## config.mk

```make
export PLATFORM = asap7
export DESIGN_NAME = cpu_instr_issuer
export DESIGN_NICKNAME = d
export VERILOG_FILES = /design/src/rtl/cpu_issue_pkg.sv /design/src/rtl/instr_fifo.sv /design/src/rtl/cpu_instr_issuer.sv
export SDC_FILE = /design/constraint.sdc
export NUM_CORES = 1
export LEC_CHECK = 0
export ABC_AREA = 1
export BUFFER_PORTS_ARGS = -buffer_cell BUFx2_ASAP7_75t_R
export CAP_MARGIN = 20
export CORE_MARGIN = 1
export CORE_UTILIZATION = 55
export CORNER = BC
export CTS_CLUSTER_SIZE = 16
export DETAILED_ROUTE_END_ITERATION = 16
export PLACE_DENSITY = 0.78
export SLEW_MARGIN = 20
export SYNTH_ARGS = -nofsm -noshare
export SYNTH_HDL_FRONTEND = slang
export SYNTH_SLANG_ARGS = --single-unit
export TNS_END_PERCENT = 5
```

## constraint.sdc

```tcl
# times in ps, capacitances in fF
create_clock -name clk -period 220 [get_ports clk]
set_input_delay 0 -clock clk [delete_from_list [all_inputs] [get_ports clk]]
set_output_delay 0 -clock clk [all_outputs]
set_load 1 [all_outputs]
```

## src/rtl/cpu_issue_pkg.sv

```systemverilog
// Shared definitions for the CPU instruction issuer.
//   issue_state_t : issuer FSM states
//   OP_* / ALU_*  : instruction field constants in cpu encoding
//   mk_instr      : builds a 16-bit word from {opcode, op, rn, low8}, where
//                   low8 is either an 8-bit immediate or {rd, sh, rm}
package cpu_issue_pkg;

  localparam int INSTR_W = 16;

  typedef enum logic [2:0] {
    IDLE   = 3'd0,
    LOAD   = 3'd1,
    START  = 3'd2,
    SETTLE = 3'd3,
    WAIT   = 3'd4,
    DONE   = 3'd5
  } issue_state_t;

  localparam logic [2:0] OP_MOV  = 3'b110;
  localparam logic [2:0] OP_ALU  = 3'b101;

  localparam logic [1:0] ALU_ADD = 2'b00;
  localparam logic [1:0] ALU_CMP = 2'b01;
  localparam logic [1:0] ALU_AND = 2'b10;
  localparam logic [1:0] ALU_MVN = 2'b11;

  function automatic logic [INSTR_W-1:0] mk_instr(input logic [2:0] opcode,
                                                  input logic [1:0] op,
                                                  input logic [2:0] rn,
                                                  input logic [7:0] low8);
    return {opcode, op, rn, low8};
  endfunction

endpackage

```

## src/rtl/instr_fifo.sv

```systemverilog
// Synchronous FIFO holding instructions waiting to be issued.
//   clk, reset : clock and synchronous active-high reset (pointers only)
//   push, din  : write din at the tail; ignored while full
//   pop, dout  : dout shows the head combinationally; pop advances it
//   full/empty : occupancy flags
// Pointers carry one extra wrap bit so full and empty can be told apart
// when the address bits are equal.
module instr_fifo #(
  parameter int DEPTH  = 4,
  parameter int DATA_W = 16
) (
  input  logic              clk,
  input  logic              reset,
  input  logic              push,
  input  logic [DATA_W-1:0] din,
  input  logic              pop,
  output logic [DATA_W-1:0] dout,
  output logic              full,
  output logic              empty
);

  localparam int AW = $clog2(DEPTH);

  logic [DATA_W-1:0] mem [DEPTH];
  logic [AW:0]       wr_ptr;
  logic [AW:0]       rd_ptr;
  logic              do_push;
  logic              do_pop;

  assign empty   = (wr_ptr == rd_ptr);
  assign full    = (wr_ptr[AW] != rd_ptr[AW]) && (wr_ptr[AW-1:0] == rd_ptr[AW-1:0]);
  assign dout    = mem[rd_ptr[AW-1:0]];
  assign do_push = push && !full;
  assign do_pop  = pop && !empty;

  always_ff @(posedge clk) begin
    if (reset) begin
      wr_ptr <= '0;
      rd_ptr <= '0;
    end else begin
      if (do_push) wr_ptr <= wr_ptr + 1'b1;
      if (do_pop)  rd_ptr <= rd_ptr + 1'b1;
    end
  end

  // Storage is not reset; only the pointers define what is valid.
  always_ff @(posedge clk) begin
    if (do_push) mem[wr_ptr[AW-1:0]] <= din;
  end

endmodule

```

## src/rtl/cpu_instr_issuer.sv

```systemverilog
// Feeds queued instructions one at a time to the cpu core and reports each
// completion.
//   instr_valid/instr_data/instr_ready : host push interface into the FIFO
//   cpu_in/cpu_load/cpu_s              : registered drive of cpu.in/load/s
//   cpu_w/cpu_out/cpu_nvz              : cpu wait flag, datapath out, flags
//   result_valid/result_data/result_nvz: one-cycle completion pulse + capture
//   done_count                         : completed instructions (wraps)
//   busy                               : FSM active or FIFO non-empty
//   timeout_err                        : sticky, set when WAIT gives up
module cpu_instr_issuer
  import cpu_issue_pkg::*;
#(
  parameter int DEPTH   = 4,
  parameter int TIMEOUT = 64
) (
  input  logic        clk,
  input  logic        reset,
  input  logic        instr_valid,
  input  logic [15:0] instr_data,
  output logic        instr_ready,
  output logic [15:0] cpu_in,
  output logic        cpu_load,
  output logic        cpu_s,
  input  logic        cpu_w,
  input  logic [15:0] cpu_out,
  input  logic [2:0]  cpu_nvz,
  output logic        result_valid,
  output logic [15:0] result_data,
  output logic [2:0]  result_nvz,
  output logic [15:0] done_count,
  output logic        busy,
  output logic        timeout_err
);

  localparam int              CNT_W    = $clog2(TIMEOUT);
  localparam logic [CNT_W-1:0] CNT_LAST = CNT_W'(TIMEOUT - 1);

  issue_state_t      state;
  issue_state_t      state_nxt;
  logic [CNT_W-1:0]  tmo_cnt;
  logic              tmo_hit;
  logic              fifo_pop;
  logic              fifo_full;
  logic              fifo_empty;
  logic [15:0]       fifo_dout;

  instr_fifo #(
    .DEPTH (DEPTH),
    .DATA_W(16)
  ) u_fifo (
    .clk  (clk),
    .reset(reset),
    .push (instr_valid),
    .din  (instr_data),
    .pop  (fifo_pop),
    .dout (fifo_dout),
    .full (fifo_full),
    .empty(fifo_empty)
  );

  assign instr_ready = !fifo_full;
  assign busy        = (state != IDLE) || !fifo_empty;
  // The head is consumed on the edge that enters LOAD, in step with cpu_in.
  assign fifo_pop    = (state == IDLE) && (state_nxt == LOAD);

  always_comb begin
    state_nxt = state;
    tmo_hit   = 1'b0;
    case (state)
      IDLE:   if (!fifo_empty && cpu_w) state_nxt = LOAD;
      LOAD:   state_nxt = START;
      START:  state_nxt = SETTLE;
      // cpu_w is still high here while the cpu leaves its wait state.
      SETTLE: state_nxt = WAIT;
      WAIT: begin
        if (cpu_w) begin
          state_nxt = DONE;
        end else if (tmo_cnt == CNT_LAST) begin
          tmo_hit   = 1'b1;
          state_nxt = IDLE;
        end
      end
      DONE:   state_nxt = IDLE;
      default: state_nxt = IDLE;
    endcase
  end

  // Outputs are registered from the next state so each strobe lines up
  // exactly with the state it belongs to.
  always_ff @(posedge clk) begin
    if (reset) begin
      state        <= IDLE;
      tmo_cnt      <= '0;
      cpu_in       <= '0;
      cpu_load     <= 1'b0;
      cpu_s        <= 1'b0;
      result_valid <= 1'b0;
      result_data  <= '0;
      result_nvz   <= '0;
      done_count   <= '0;
      timeout_err  <= 1'b0;
    end else begin
      state        <= state_nxt;
      cpu_load     <= (state_nxt == LOAD);
      cpu_s        <= (state_nxt == START);
      result_valid <= (state_nxt == DONE);

      if (fifo_pop) cpu_in <= fifo_dout;

      if (state == SETTLE) begin
        tmo_cnt <= '0;
      end else if (state == WAIT && !cpu_w && !tmo_hit) begin
        tmo_cnt <= tmo_cnt + 1'b1;
      end

      if (tmo_hit) timeout_err <= 1'b1;

      // Capture on the WAIT->DONE edge so the values are present during DONE.
      if (state == WAIT && cpu_w) begin
        result_data <= cpu_out;
        result_nvz  <= cpu_nvz;
        done_count  <= done_count + 16'd1;
      end
    end
  end

endmodule
```

==> metrics, run 1 <==
Mapped Area=96.2 um^2; Synth Warn #=1; # H-tree levels=4; Top FF cell, synth=DFFHQNx1; Post-synth top cells=164 x INVx1, 138 x OAI21x1, 134 x DFFHQNx1; Seq/Total Area, Yosys=a little over 40%; synth top area cells=DFFHQNx1 41%, OAI21x1 17%, INVx1 7.5%, NOR2x1 6.0%, AO21x1 5.3%; Cell Count, Final, Fillers Out=approximately 1.2k; ys async rst share=0%; Syn Area/Cell=approximately 0.13 um^2; Die Span Y=~15 um; Critical Path, Cell by Cell=XNOR2x2 -> NAND2x1 -> OA21x2 -> NAND2x2 -> OAI21x1 -> BUFx2; n_diodes=0; max_slew headroom=between 60% and 70%; Final TNS setup=0 ps; Final Max Tran Viols=0; placed cell count=940; clock skew=about 3.5 ps; Final period util=between 90% and 100%; vias=roughly 7.4k; PD cells=around 25000 nW/um^2; Worst-path clk slew=11 ps; DRC violations left=0; Adder-Cell Fraction of Synth Area=0%; Detail Placement HPWL=around 1.3 mm; IO Port Bufs=95; Setup-failing EPs final=0; Setup CP Type=flip-flop to flip-flop; Max VDD drop=approximately 0.0078 V; CP Capture Type=flip-flop; DRT Pass-1 Iters=4; drt wl/cell=around 1.7 um; Yosys top cell area share=between 40% and 50%; clk buf depth=2; worst slew pin tran=109 ps; syn nets=between 800 and 900; worst-skew pair later-pin latency=between 60 and 70 ps; Iteration-0 DRC Markers=134; Initial Utilization=56.4%; Worst setup SP type=flip-flop; clk sinks=around 130; share of layout cells above drive strength 1=a little under two fifths; WL final=approximately 2.0 mm; NumNets Final=1083; Mapped Cells=~770; status=finished, final reports clean; CP Buf/Inv Count=1; Root Buffer=BUFx4; CP Max Fanout=16; Post-CTS Setup Bufs=0; DIE AREA=between 200 and 250 um^2; CTS tree=built; IO Pins=96; GRT Util Overall=about 11%; post-synthesis compound-gate area fraction=approximately a third; leakage=75.0 nW; core box area=around 170 um^2; CP delay by family, top=flip-flops; ANT nets after route=0; max cap viols=0; largest net degree at the start of global routing=34; remaining global-route overflow=0; Max Clock Freq=4690 MHz; vias per cell=6.40; first-pass GRT wire length=~3.3 mm; Routed M3 length=999 um; crit path DAT=between 200 and 300 ps; most common cell in the synthesized netlist=INVx1; synth unique cells=30; Slowest-stage cell, CP=DFFHQNx1; XOR/XNOR Fraction of Synth Area=around 2%; min Tclk post-route=213 ps; Final Hold Vio Count=0; M4 wire len=between 200 and 250 um; DIE WIDTH=about 15 um; Hold WC Path Type=input port to flip-flop; slowest stage delay, CP=54 ps; row count=between 40 and 50; vias in the first global route=7123; simple-gate share of the synthesized area=14.1%; wire length on M2=720 um; top cell type by total area after synthesis=DFFHQNx1; RSZ-0062 raised after global routing=false; required time worst endpoint=276 ps; gpl congestion=about 0.57; CTS Buf Count=17; area grow syn2layout=27.7%; post-synthesis register bit count=134; largest family of logic cells by synthesized area=compound AO/OA/AOI/OAI gates
-- path summary, 6_finish.rpt --
kind                     from                end  slack (ps)  cells after the start
max          u_fifo.rd_ptr[0]  u_fifo.mem[2][12]           7                      6
min                cpu_nvz[2]      result_nvz[2]           3                      6
max reg2reg  u_fifo.rd_ptr[0]  u_fifo.mem[2][12]           7                      6
min reg2reg        tmo_cnt[5]         tmo_cnt[5]          37                      1
-- logic make-up (layout without fill, tap and decap cells) --
group | after synthesis | count (layout)
AO/OA/AOI/OAI | 274 | 274
buffers and inverters | 205 | 493
XOR/XNOR | 12 | 12
flip-flops | 134 | 134
AND/OR/NAND/NOR | 144 | 144
-- state kept, by name, indices dropped and copies added, names as in the netlist --
name / flops
tmo_cnt: 6
result_data: 16
result_nvz: 3
u_fifo.mem: 64
cpu_in: 16
done_count: 16
cpu_s: 1
state: 3
timeout_err: 1
result_valid: 1
cpu_load: 1
u_fifo.rd_ptr: 3
u_fifo.wr_ptr: 3
-- where the power goes --
group          switching, W  leakage, nW  total (W)  internal [W]
combinational      0.000447         47.9   0.000784      0.000337
clock              0.000373         5.43    0.00108      0.000707
sequential        0.0000680         21.7    0.00123       0.00117
total              0.000888         75.0    0.00310       0.00221
-- layout by cell type (no fill, tap or decap), types with 2 or more instances in the layout --
| cell | instances |
|---|---|
| DFFHQNx2 | 2 |
| BUFx6f | 6 |
| INVx3 | 3 |
| NOR3x1 | 2 |
| BUFx2 | 279 |
| BUFx3 | 14 |
| NAND3x1 | 2 |
| AND3x1 | 5 |
| DFFHQNx1 | 132 |
| XOR2x2 | 7 |
| XOR2x1 | 2 |
| AO21x1 | 58 |
| BUFx4f | 4 |
| OR4x1 | 2 |
| NOR2x1 | 66 |
| AOI21x1 | 18 |
| NAND2x1 | 47 |
| XNOR2x2 | 3 |
| NAND2x2 | 7 |
| OAI21x1 | 138 |
| BUFx24 | 2 |
| BUFx10 | 16 |
| AOI22x1 | 16 |
| OA21x2 | 43 |
| BUFx12 | 3 |
| INVx1 | 164 |
| AND2x2 | 9 |
-- repair_timing --
action,4_1_cts,5_1_grt
gates resized for setup,0,2
hold endpoints to repair,125,2
setup endpoints to repair,0,14
hold buffers,179,2
-- worst min-delay path, delay by kind of cell --
| kind | cells | cell delay [ps] |
|---|---|---|
| AOI/OAI and AO/OA | 1 | 16 |
| buffers and inverters | 5 | 59 |
-- area by class of cell --
cell class	instances	area, um^2
flip-flops and latches	134	39.1
inverters	165	7.23
multi-input cells	430	45.7
clock buffers	29	5.63
well taps	96	2.80
fillers	757	47.8
repair buffers	296	22.2
clock inverters	3	0.219
-- metal layers --
layer	up-vias	GRT usage, %	part of all wire (%)
M6	0	0	0
M4	70	3.14	10
M2	3912	24.2	36
M1	2966	-	-
M3	426	22.6	50
M5	0	3.57	3.9
M7	-	0	0
-- metrics by stage --
stage,hold WS [ps],utilization [%],area (um^2),worst slack [ps],total power [W]
after CTS,0.0118,71.9,123,7.55,0.00310
final,3.06,72.0,123,6.91,0.00310
after global routing,1.06,72.0,123,1.88,0.00318
after global placement,17.1,60.8,104,22.1,0.00194
after detailed placement,17.2,60.8,104,21.5,0.00195
after floorplan,5.57,-,96.2,29.6,0.00186
No activity file was read; power rests on OpenSTA's default activity.
==> inputs of run 2 (changes only) <==
--- a/config.mk
+++ b/config.mk
@@ -5,7 +5,6 @@
 export SDC_FILE = /design/constraint.sdc
 export NUM_CORES = 1
 export LEC_CHECK = 0
-export ABC_AREA = 1
 export BUFFER_PORTS_ARGS = -buffer_cell BUFx2_ASAP7_75t_R
 export CAP_MARGIN = 20
 export CORE_MARGIN = 1
@@ -18,4 +17,3 @@
 export SYNTH_ARGS = -nofsm -noshare
 export SYNTH_HDL_FRONTEND = slang
 export SYNTH_SLANG_ARGS = --single-unit
-export TNS_END_PERCENT = 5
==> run 2 against run 1 <==
Total power rose by 9.3%. Final area fell by 7.3%. Die area fell by 6.6%.
==> metrics, run 2 <==
NumNets Final=approximately 980; RSZ-0062 raised after global routing=false; clock skew=4.60 ps; top cell type by total area after synthesis=DFFHQNx1; PD cells=approximately 30000 nW/um^2; gpl congestion=0.550; # H-tree levels=4; DIE AREA=217 um^2; vias in the first global route=about 6.7k; leakage=73.7 nW; max_slew headroom=between 60% and 70%; Final period util=a little over nine tenths; WL final=~2.0 mm; syn nets=736; Psw=just over 0.0009 W; CTS Buf Count=17; clk sinks=between 100 and 150; Worst-path clk slew=around 11 ps; Syn Area/Cell=0.128 um^2; Final TNS setup=0 ps; Root Buffer=BUFx4; FF-to-FF path depth=6; share of layout cells above drive strength 1=51.0%; count of cells resized by post-cts repair=0; CTS tree=built; GRT Util Overall=11.7%; worst-skew pair later-pin latency=~63 ps; most common cell in the synthesized netlist=DFFHQNx1; Mapped Cells=697; Internal=roughly 0.0025 W; vias=about 7k; area grow syn2layout=28.1%; n_diodes=0; max cap viols=0; row count=46; Max Clock Freq=around 4800 MHz; most common cell after layout, fill and taps aside=BUFx2; Yosys top cell area share=between 40 and 50%; Post-synth top cells=134 x DFFHQNx1, 113 x INVx1, 74 x NAND2x1; Mapped Area=89.0 um^2; DIE WIDTH=about 15 um; Final Hold Vio Count=0; Final Util=between 70% and 80%; synth top area cells=DFFHQNx1 44%, OA211x2 7.6%, NAND2x1 7.3%, OA21x2 5.8%, AND3x1 5.8%; CP Max Fanout=41; Die Span Y=between 10 and 15 um; required time worst endpoint=approximately 280 ps; Synth Warn #=1; worst slew pin tran=approximately 120 ps; Setup CP Type=flip-flop to flip-flop; Seq/Total Area, Yosys=between 40% and 50%; IO Pins=96; Iteration-0 DRC Markers=160; Worst setup SP type=flip-flop; max reg flops=between 60 and 70; crit path DAT=265 ps; Initial Utilization=56.5%; ys async rst share=0%; Comb power frac=~28%; Final Max Tran Viols=0; Max VDD drop=between 0.007 and 0.008 V; synth unique cells=30; min Tclk post-route=209 ps; remaining global-route overflow=0; core box area=between 150 and 200 um^2; clk buf depth=2; ANT nets after route=0; IO Port Bufs=95; first-pass GRT wire length=about 3.2 mm; Clk network pwr share=31.0%; largest net degree at the start of global routing=67; DRT Pass-1 Iters=4; Top FF cell, synth=DFFHQNx1; CP Capture Type=flip-flop; post-synthesis register bit count=134; Post-CTS Setup Bufs=0; DRC violations left=0; hold path cells=4; Setup-failing EPs final=0; sequential power share=41.0%; most frequent cells in the layout=256 x BUFx2, 133 x DFFHQNx1, 113 x INVx1, 74 x NAND2x1, 59 x AND3x1; Sw Ratio=~27%; drt wl/cell=approximately 1.9 um; vias per cell=6.70; Detail Placement HPWL=roughly 1.1 mm; status=finished, final reports clean; Hold WC Path Type=input port to flip-flop
[run 2: changes by cell type in the layout (fill, tap and decap cells not counted), sizes merged, moves of 26 or more]
cell and change:
OAI21 -128, BUF -26, INV -47, OA211 +58, NOR2 -42, AND3 +55
[run 2: repair_timing]
item / 4_1_cts / 5_1_grt
hold buffers: 158 / 3
endpoints found under the setup margin: 0 / 0
endpoints found under the hold margin: 98 / 5
[run 2: logic make-up (layout without fill, tap and decap cells)]
logic type / count (synthesis) / count (layout) / share of synthesized area, %
and+or+nand+nor: 210 / 210 / 21.6
AOI/OAI and AO/OA: 178 / 178 / 21.8
buffers and inverters: 161 / 420 / 10.2
DFF: 134 / 134 / 43.9
xor gates and xnor gates: 14 / 14 / 2.56
[run 2: power groups by stage]
stage / Clock, W / Combinational (W) / Sequential (W)
after floorplan: 0 / 0.000748 / 0.00140
after global placement: 0 / 0.000849 / 0.00142
after detailed placement: 0 / 0.000859 / 0.00142
after CTS: 0.00105 / 0.000940 / 0.00139
after global routing: 0.00108 / 0.000992 / 0.00140
final: 0.00105 / 0.000950 / 0.00139
[run 2: critical path, cell delays in order, from the launching register on]
cell	delay, ps
DFFHQNx1	54
NAND2x1	36
OR3x1	21
BUFx6f	28
NAND2x1	12
OA211x2	29
BUFx2	15
[run 2: final timing paths]
kind                     from  slack (ps)         endpoint
setup / recovery     state[0]          11  result_data[15]
hold / removal          cpu_w           2       tmo_cnt[0]
setup reg to reg     state[0]          11  result_data[15]
hold reg to reg   timeout_err          37      timeout_err
[run 2: final cells by class]
type                            count  area (um^2)
Fill cell                         700         43.7
Multi-Input combinational cell    402         40.9
Sequential cell                   134         39.1
Timing Repair Buffer              275         20.7
Clock buffer                       24         4.97
Inverter                          113         4.94
Tap cell                           92         2.68
Clock inverter                      8        0.656
[run 2: stage by stage]
| step | hold WS (ps) | total power (W) | std cells | cell area (um^2) | setup WS, ps |
|---|---|---|---|---|---|
| after floorplan | 5.57 | 0.00214 | 697 | 89.0 | 34.4 |
| after global placement | 19.8 | 0.00226 | 855 | 96.6 | 28.1 |
| after detailed placement | 20.2 | 0.00228 | 855 | 96.6 | 25.5 |
| after CTS | 0.220 | 0.00338 | 1045 | 114 | 14.9 |
| after global routing | 0.969 | 0.00347 | 1048 | 114 | 8.78 |
| final | 1.79 | 0.00339 | 1048 | 114 | 11.1 |
[run 2: routing by layer]
layer / track usage [%] / vias to the layer above / wire length [um]
M1: - / 2787 / -
M2: 24.8 / 3739 / 711
M3: 25.3 / 430 / 1040
M4: 2.85 / 65 / 204
M5: 3.42 / 0 / 55
M6: 0 / 0 / 0
M7: 0 / - / 0
==> inputs of run 3 (changes only) <==
--- a/config.mk
+++ b/config.mk
@@ -8,7 +8,7 @@
 export BUFFER_PORTS_ARGS = -buffer_cell BUFx2_ASAP7_75t_R
 export CAP_MARGIN = 20
 export CORE_MARGIN = 1
-export CORE_UTILIZATION = 55
+export CORE_UTILIZATION = 52
 export CORNER = BC
 export CTS_CLUSTER_SIZE = 16
 export DETAILED_ROUTE_END_ITERATION = 16
==> constraint.sdc (replaced) <==
# times in ps, capacitances in fF
create_clock -name clk -period 190 [get_ports clk]
set_input_delay 19 -clock clk [delete_from_list [all_inputs] [get_ports clk]]
set_output_delay 19 -clock clk [all_outputs]
set_load 1 [all_outputs]
==> run 3 against run 2 <==
The run now ends with setup timing unresolved. Hold slack got worse by 0.20 ps. Setup slack lost 38 ps. Clock skew shrank 0.68 ps. Global-route usage is 1.6 points lower. Total power increased by 20%. Final area rose by 2.0%. Via count up 2.2%. Highest routed layer is now M7.
==> metrics, run 3 (synthesized netlist as in run 2, its figures left out) <==
pre-CTS setup slack=-3.04 ps; M4 wire len=229 um; worst slew pin tran=~55 ps; hold path cells=4; Worst setup SP type=flip-flop; CP startpoint=u_fifo.rd_ptr[1]; placed cell count=873; IO Pins=96; Iteration-0 DRC Markers=around 160; RSZ-0062 raised after global routing=true; worst setup margin=-27.2 ps; Final Max Tran Viols=0; largest net degree at the start of global routing=39; Routed M3 length=just over 1 mm; CP Capture Type=output pin; status=finished with violations; DIE WIDTH=between 15 and 20 um; worst flop-to-flop path startpoint=u_fifo.rd_ptr[1]; max reg flops=64; Max Clock Freq=4600 MHz; row count=48; vias=7176; DIE AREA=227 um^2; Initial Utilization=52.8%; remaining global-route overflow=0; share of layout cells above drive strength 1=50.4%; Die Span Y=15.1 um; Worst-path clk slew=roughly 12 ps; leakage=roughly 80 nW; WHS Endpoint=done_count[1]; Worst R2R Setup Slack=-6 ps; Setup CP Type=flip-flop to output pin; clock skew=~3.9 ps; worst-skew pair later-pin latency=63 ps; ANT nets after route=0; Root Buffer=BUFx4; wire length on M2=721 um; CTS tree=built; CTS Buf Count=17; GRT Util Overall=approximately 10%; vias per cell=6.90; FF-to-FF End=u_fifo.mem[2][7]; Detail Placement HPWL=1.16 mm; CP Max Fanout=3; crit path DAT=roughly 200 ps; PD cells=around 35000 nW/um^2; Multi-input gate area=40.9 um^2; WL final=2.05 mm; Worst Hold Launch=reset; IO Port Bufs=95; Max VDD drop=roughly 0.010 V; Final Util=68.9%; first-pass GRT wire length=~3.0 mm; DRC violations left=0; # H-tree levels=4; drt wl/cell=just under 2 um; most frequent cells in the layout=201 x BUFx2, 133 x DFFHQNx1, 113 x INVx1, 74 x NAND2x1, 59 x AND3x1; Final TNS setup=-270 ps; most common cell after layout, fill and taps aside=BUFx2; clk sinks=around 130; Setup-failing EPs final=56; core box area=169 um^2; max cap viols=0; vias in the first global route=around 6.4k; clk buf depth=2; n_diodes=0; min Tclk post-route=217 ps; max_slew headroom=between 80% and 90%; Cell Count, Final, Fillers Out=roughly 1.0k; DRT Pass-1 Iters=4; NumNets Final=between 900 and 1k; Final Hold Vio Count=0; Final period util=114%; violated checks=setup timing; Hold WC Path Type=input port to flip-flop; register area=39.1 um^2; fillcell total=approximately 740; area grow syn2layout=30.6%; required time worst endpoint=between 150 and 200 ps; FF-to-FF path depth=7; Power, Total=between 0.004 and 0.005 W; gpl congestion=~0.56
[run 3: layer usage]
| layer | track usage [%] | part of all wire [%] | vias up |
|---|---|---|---|
| M4 | 3.05 | 11 | 77 |
| M6 | 0 | 0.049 | 2 |
| M3 | 20.5 | 50 | 514 |
| M1 | - | - | 2764 |
| M5 | 2.50 | 2.9 | 2 |
| M7 | 0 | 0.15 | - |
| M2 | 22.7 | 35 | 3817 |
[run 3: final cells by class]
type                    count  area share (%)
clock buffers              25            4.65
flip-flops and latches    134            33.6
clock inverters             7           0.502
repair buffers            263            19.4
well taps                  96            2.41
inverters                 113            4.25
multi-input cells         402            35.2
[run 3: worst max path at each step]
stage                   endpoint  slack [ps]  depth (start not counted)
6_report                    busy         -27                          4
5_1_grt              instr_ready         -34                          5
4_1_cts              instr_ready         -28                          5
3_5_place_dp   u_fifo.mem[0][12]          -3                          6
3_3_place_gp   u_fifo.mem[0][13]          -2                          6
2_1_floorplan         cpu_in[15]           4                          6
[run 3: worst max-delay path: stages, from the launching register on]
cell and delay [ps]:
DFFHQNx2 51, XOR2x1 24, OR4x1 31, OR2x2 18, BUFx3 12
[run 3: per-stage QoR]
| stage | instance area (um^2) | hold WS, ps |
|---|---|---|
| final | 116 | 1.59 |
| after floorplan | 89.0 | 24.6 |
| after detailed placement | 98.4 | 37.0 |
| after CTS | 113 | 0.0910 |
| after global routing | 116 | 0.0368 |
| after global placement | 98.4 | 36.6 |
[run 3: report_power, final]
group | internal (W) | total, W | switching (W)
Combinational | 0.000661 | 0.00116 | 0.000504
Sequential | 0.00147 | 0.00160 | 0.000131
Clock | 0.000824 | 0.00128 | 0.000459
Total | 0.00296 | 0.00405 | 0.00109
[run 3: what timing repair did]
| action | CTS | global route |
|---|---|---|
| hold endpoints to repair | 96 | 14 |
| gates resized for setup | 7 | 18 |
| hold buffers | 91 | 14 |
| setup buffers | 9 | 14 |
| pin swaps | 16 | 32 |
| gates cloned | 2 | 6 |
| setup endpoints to repair | 2 | 52 |
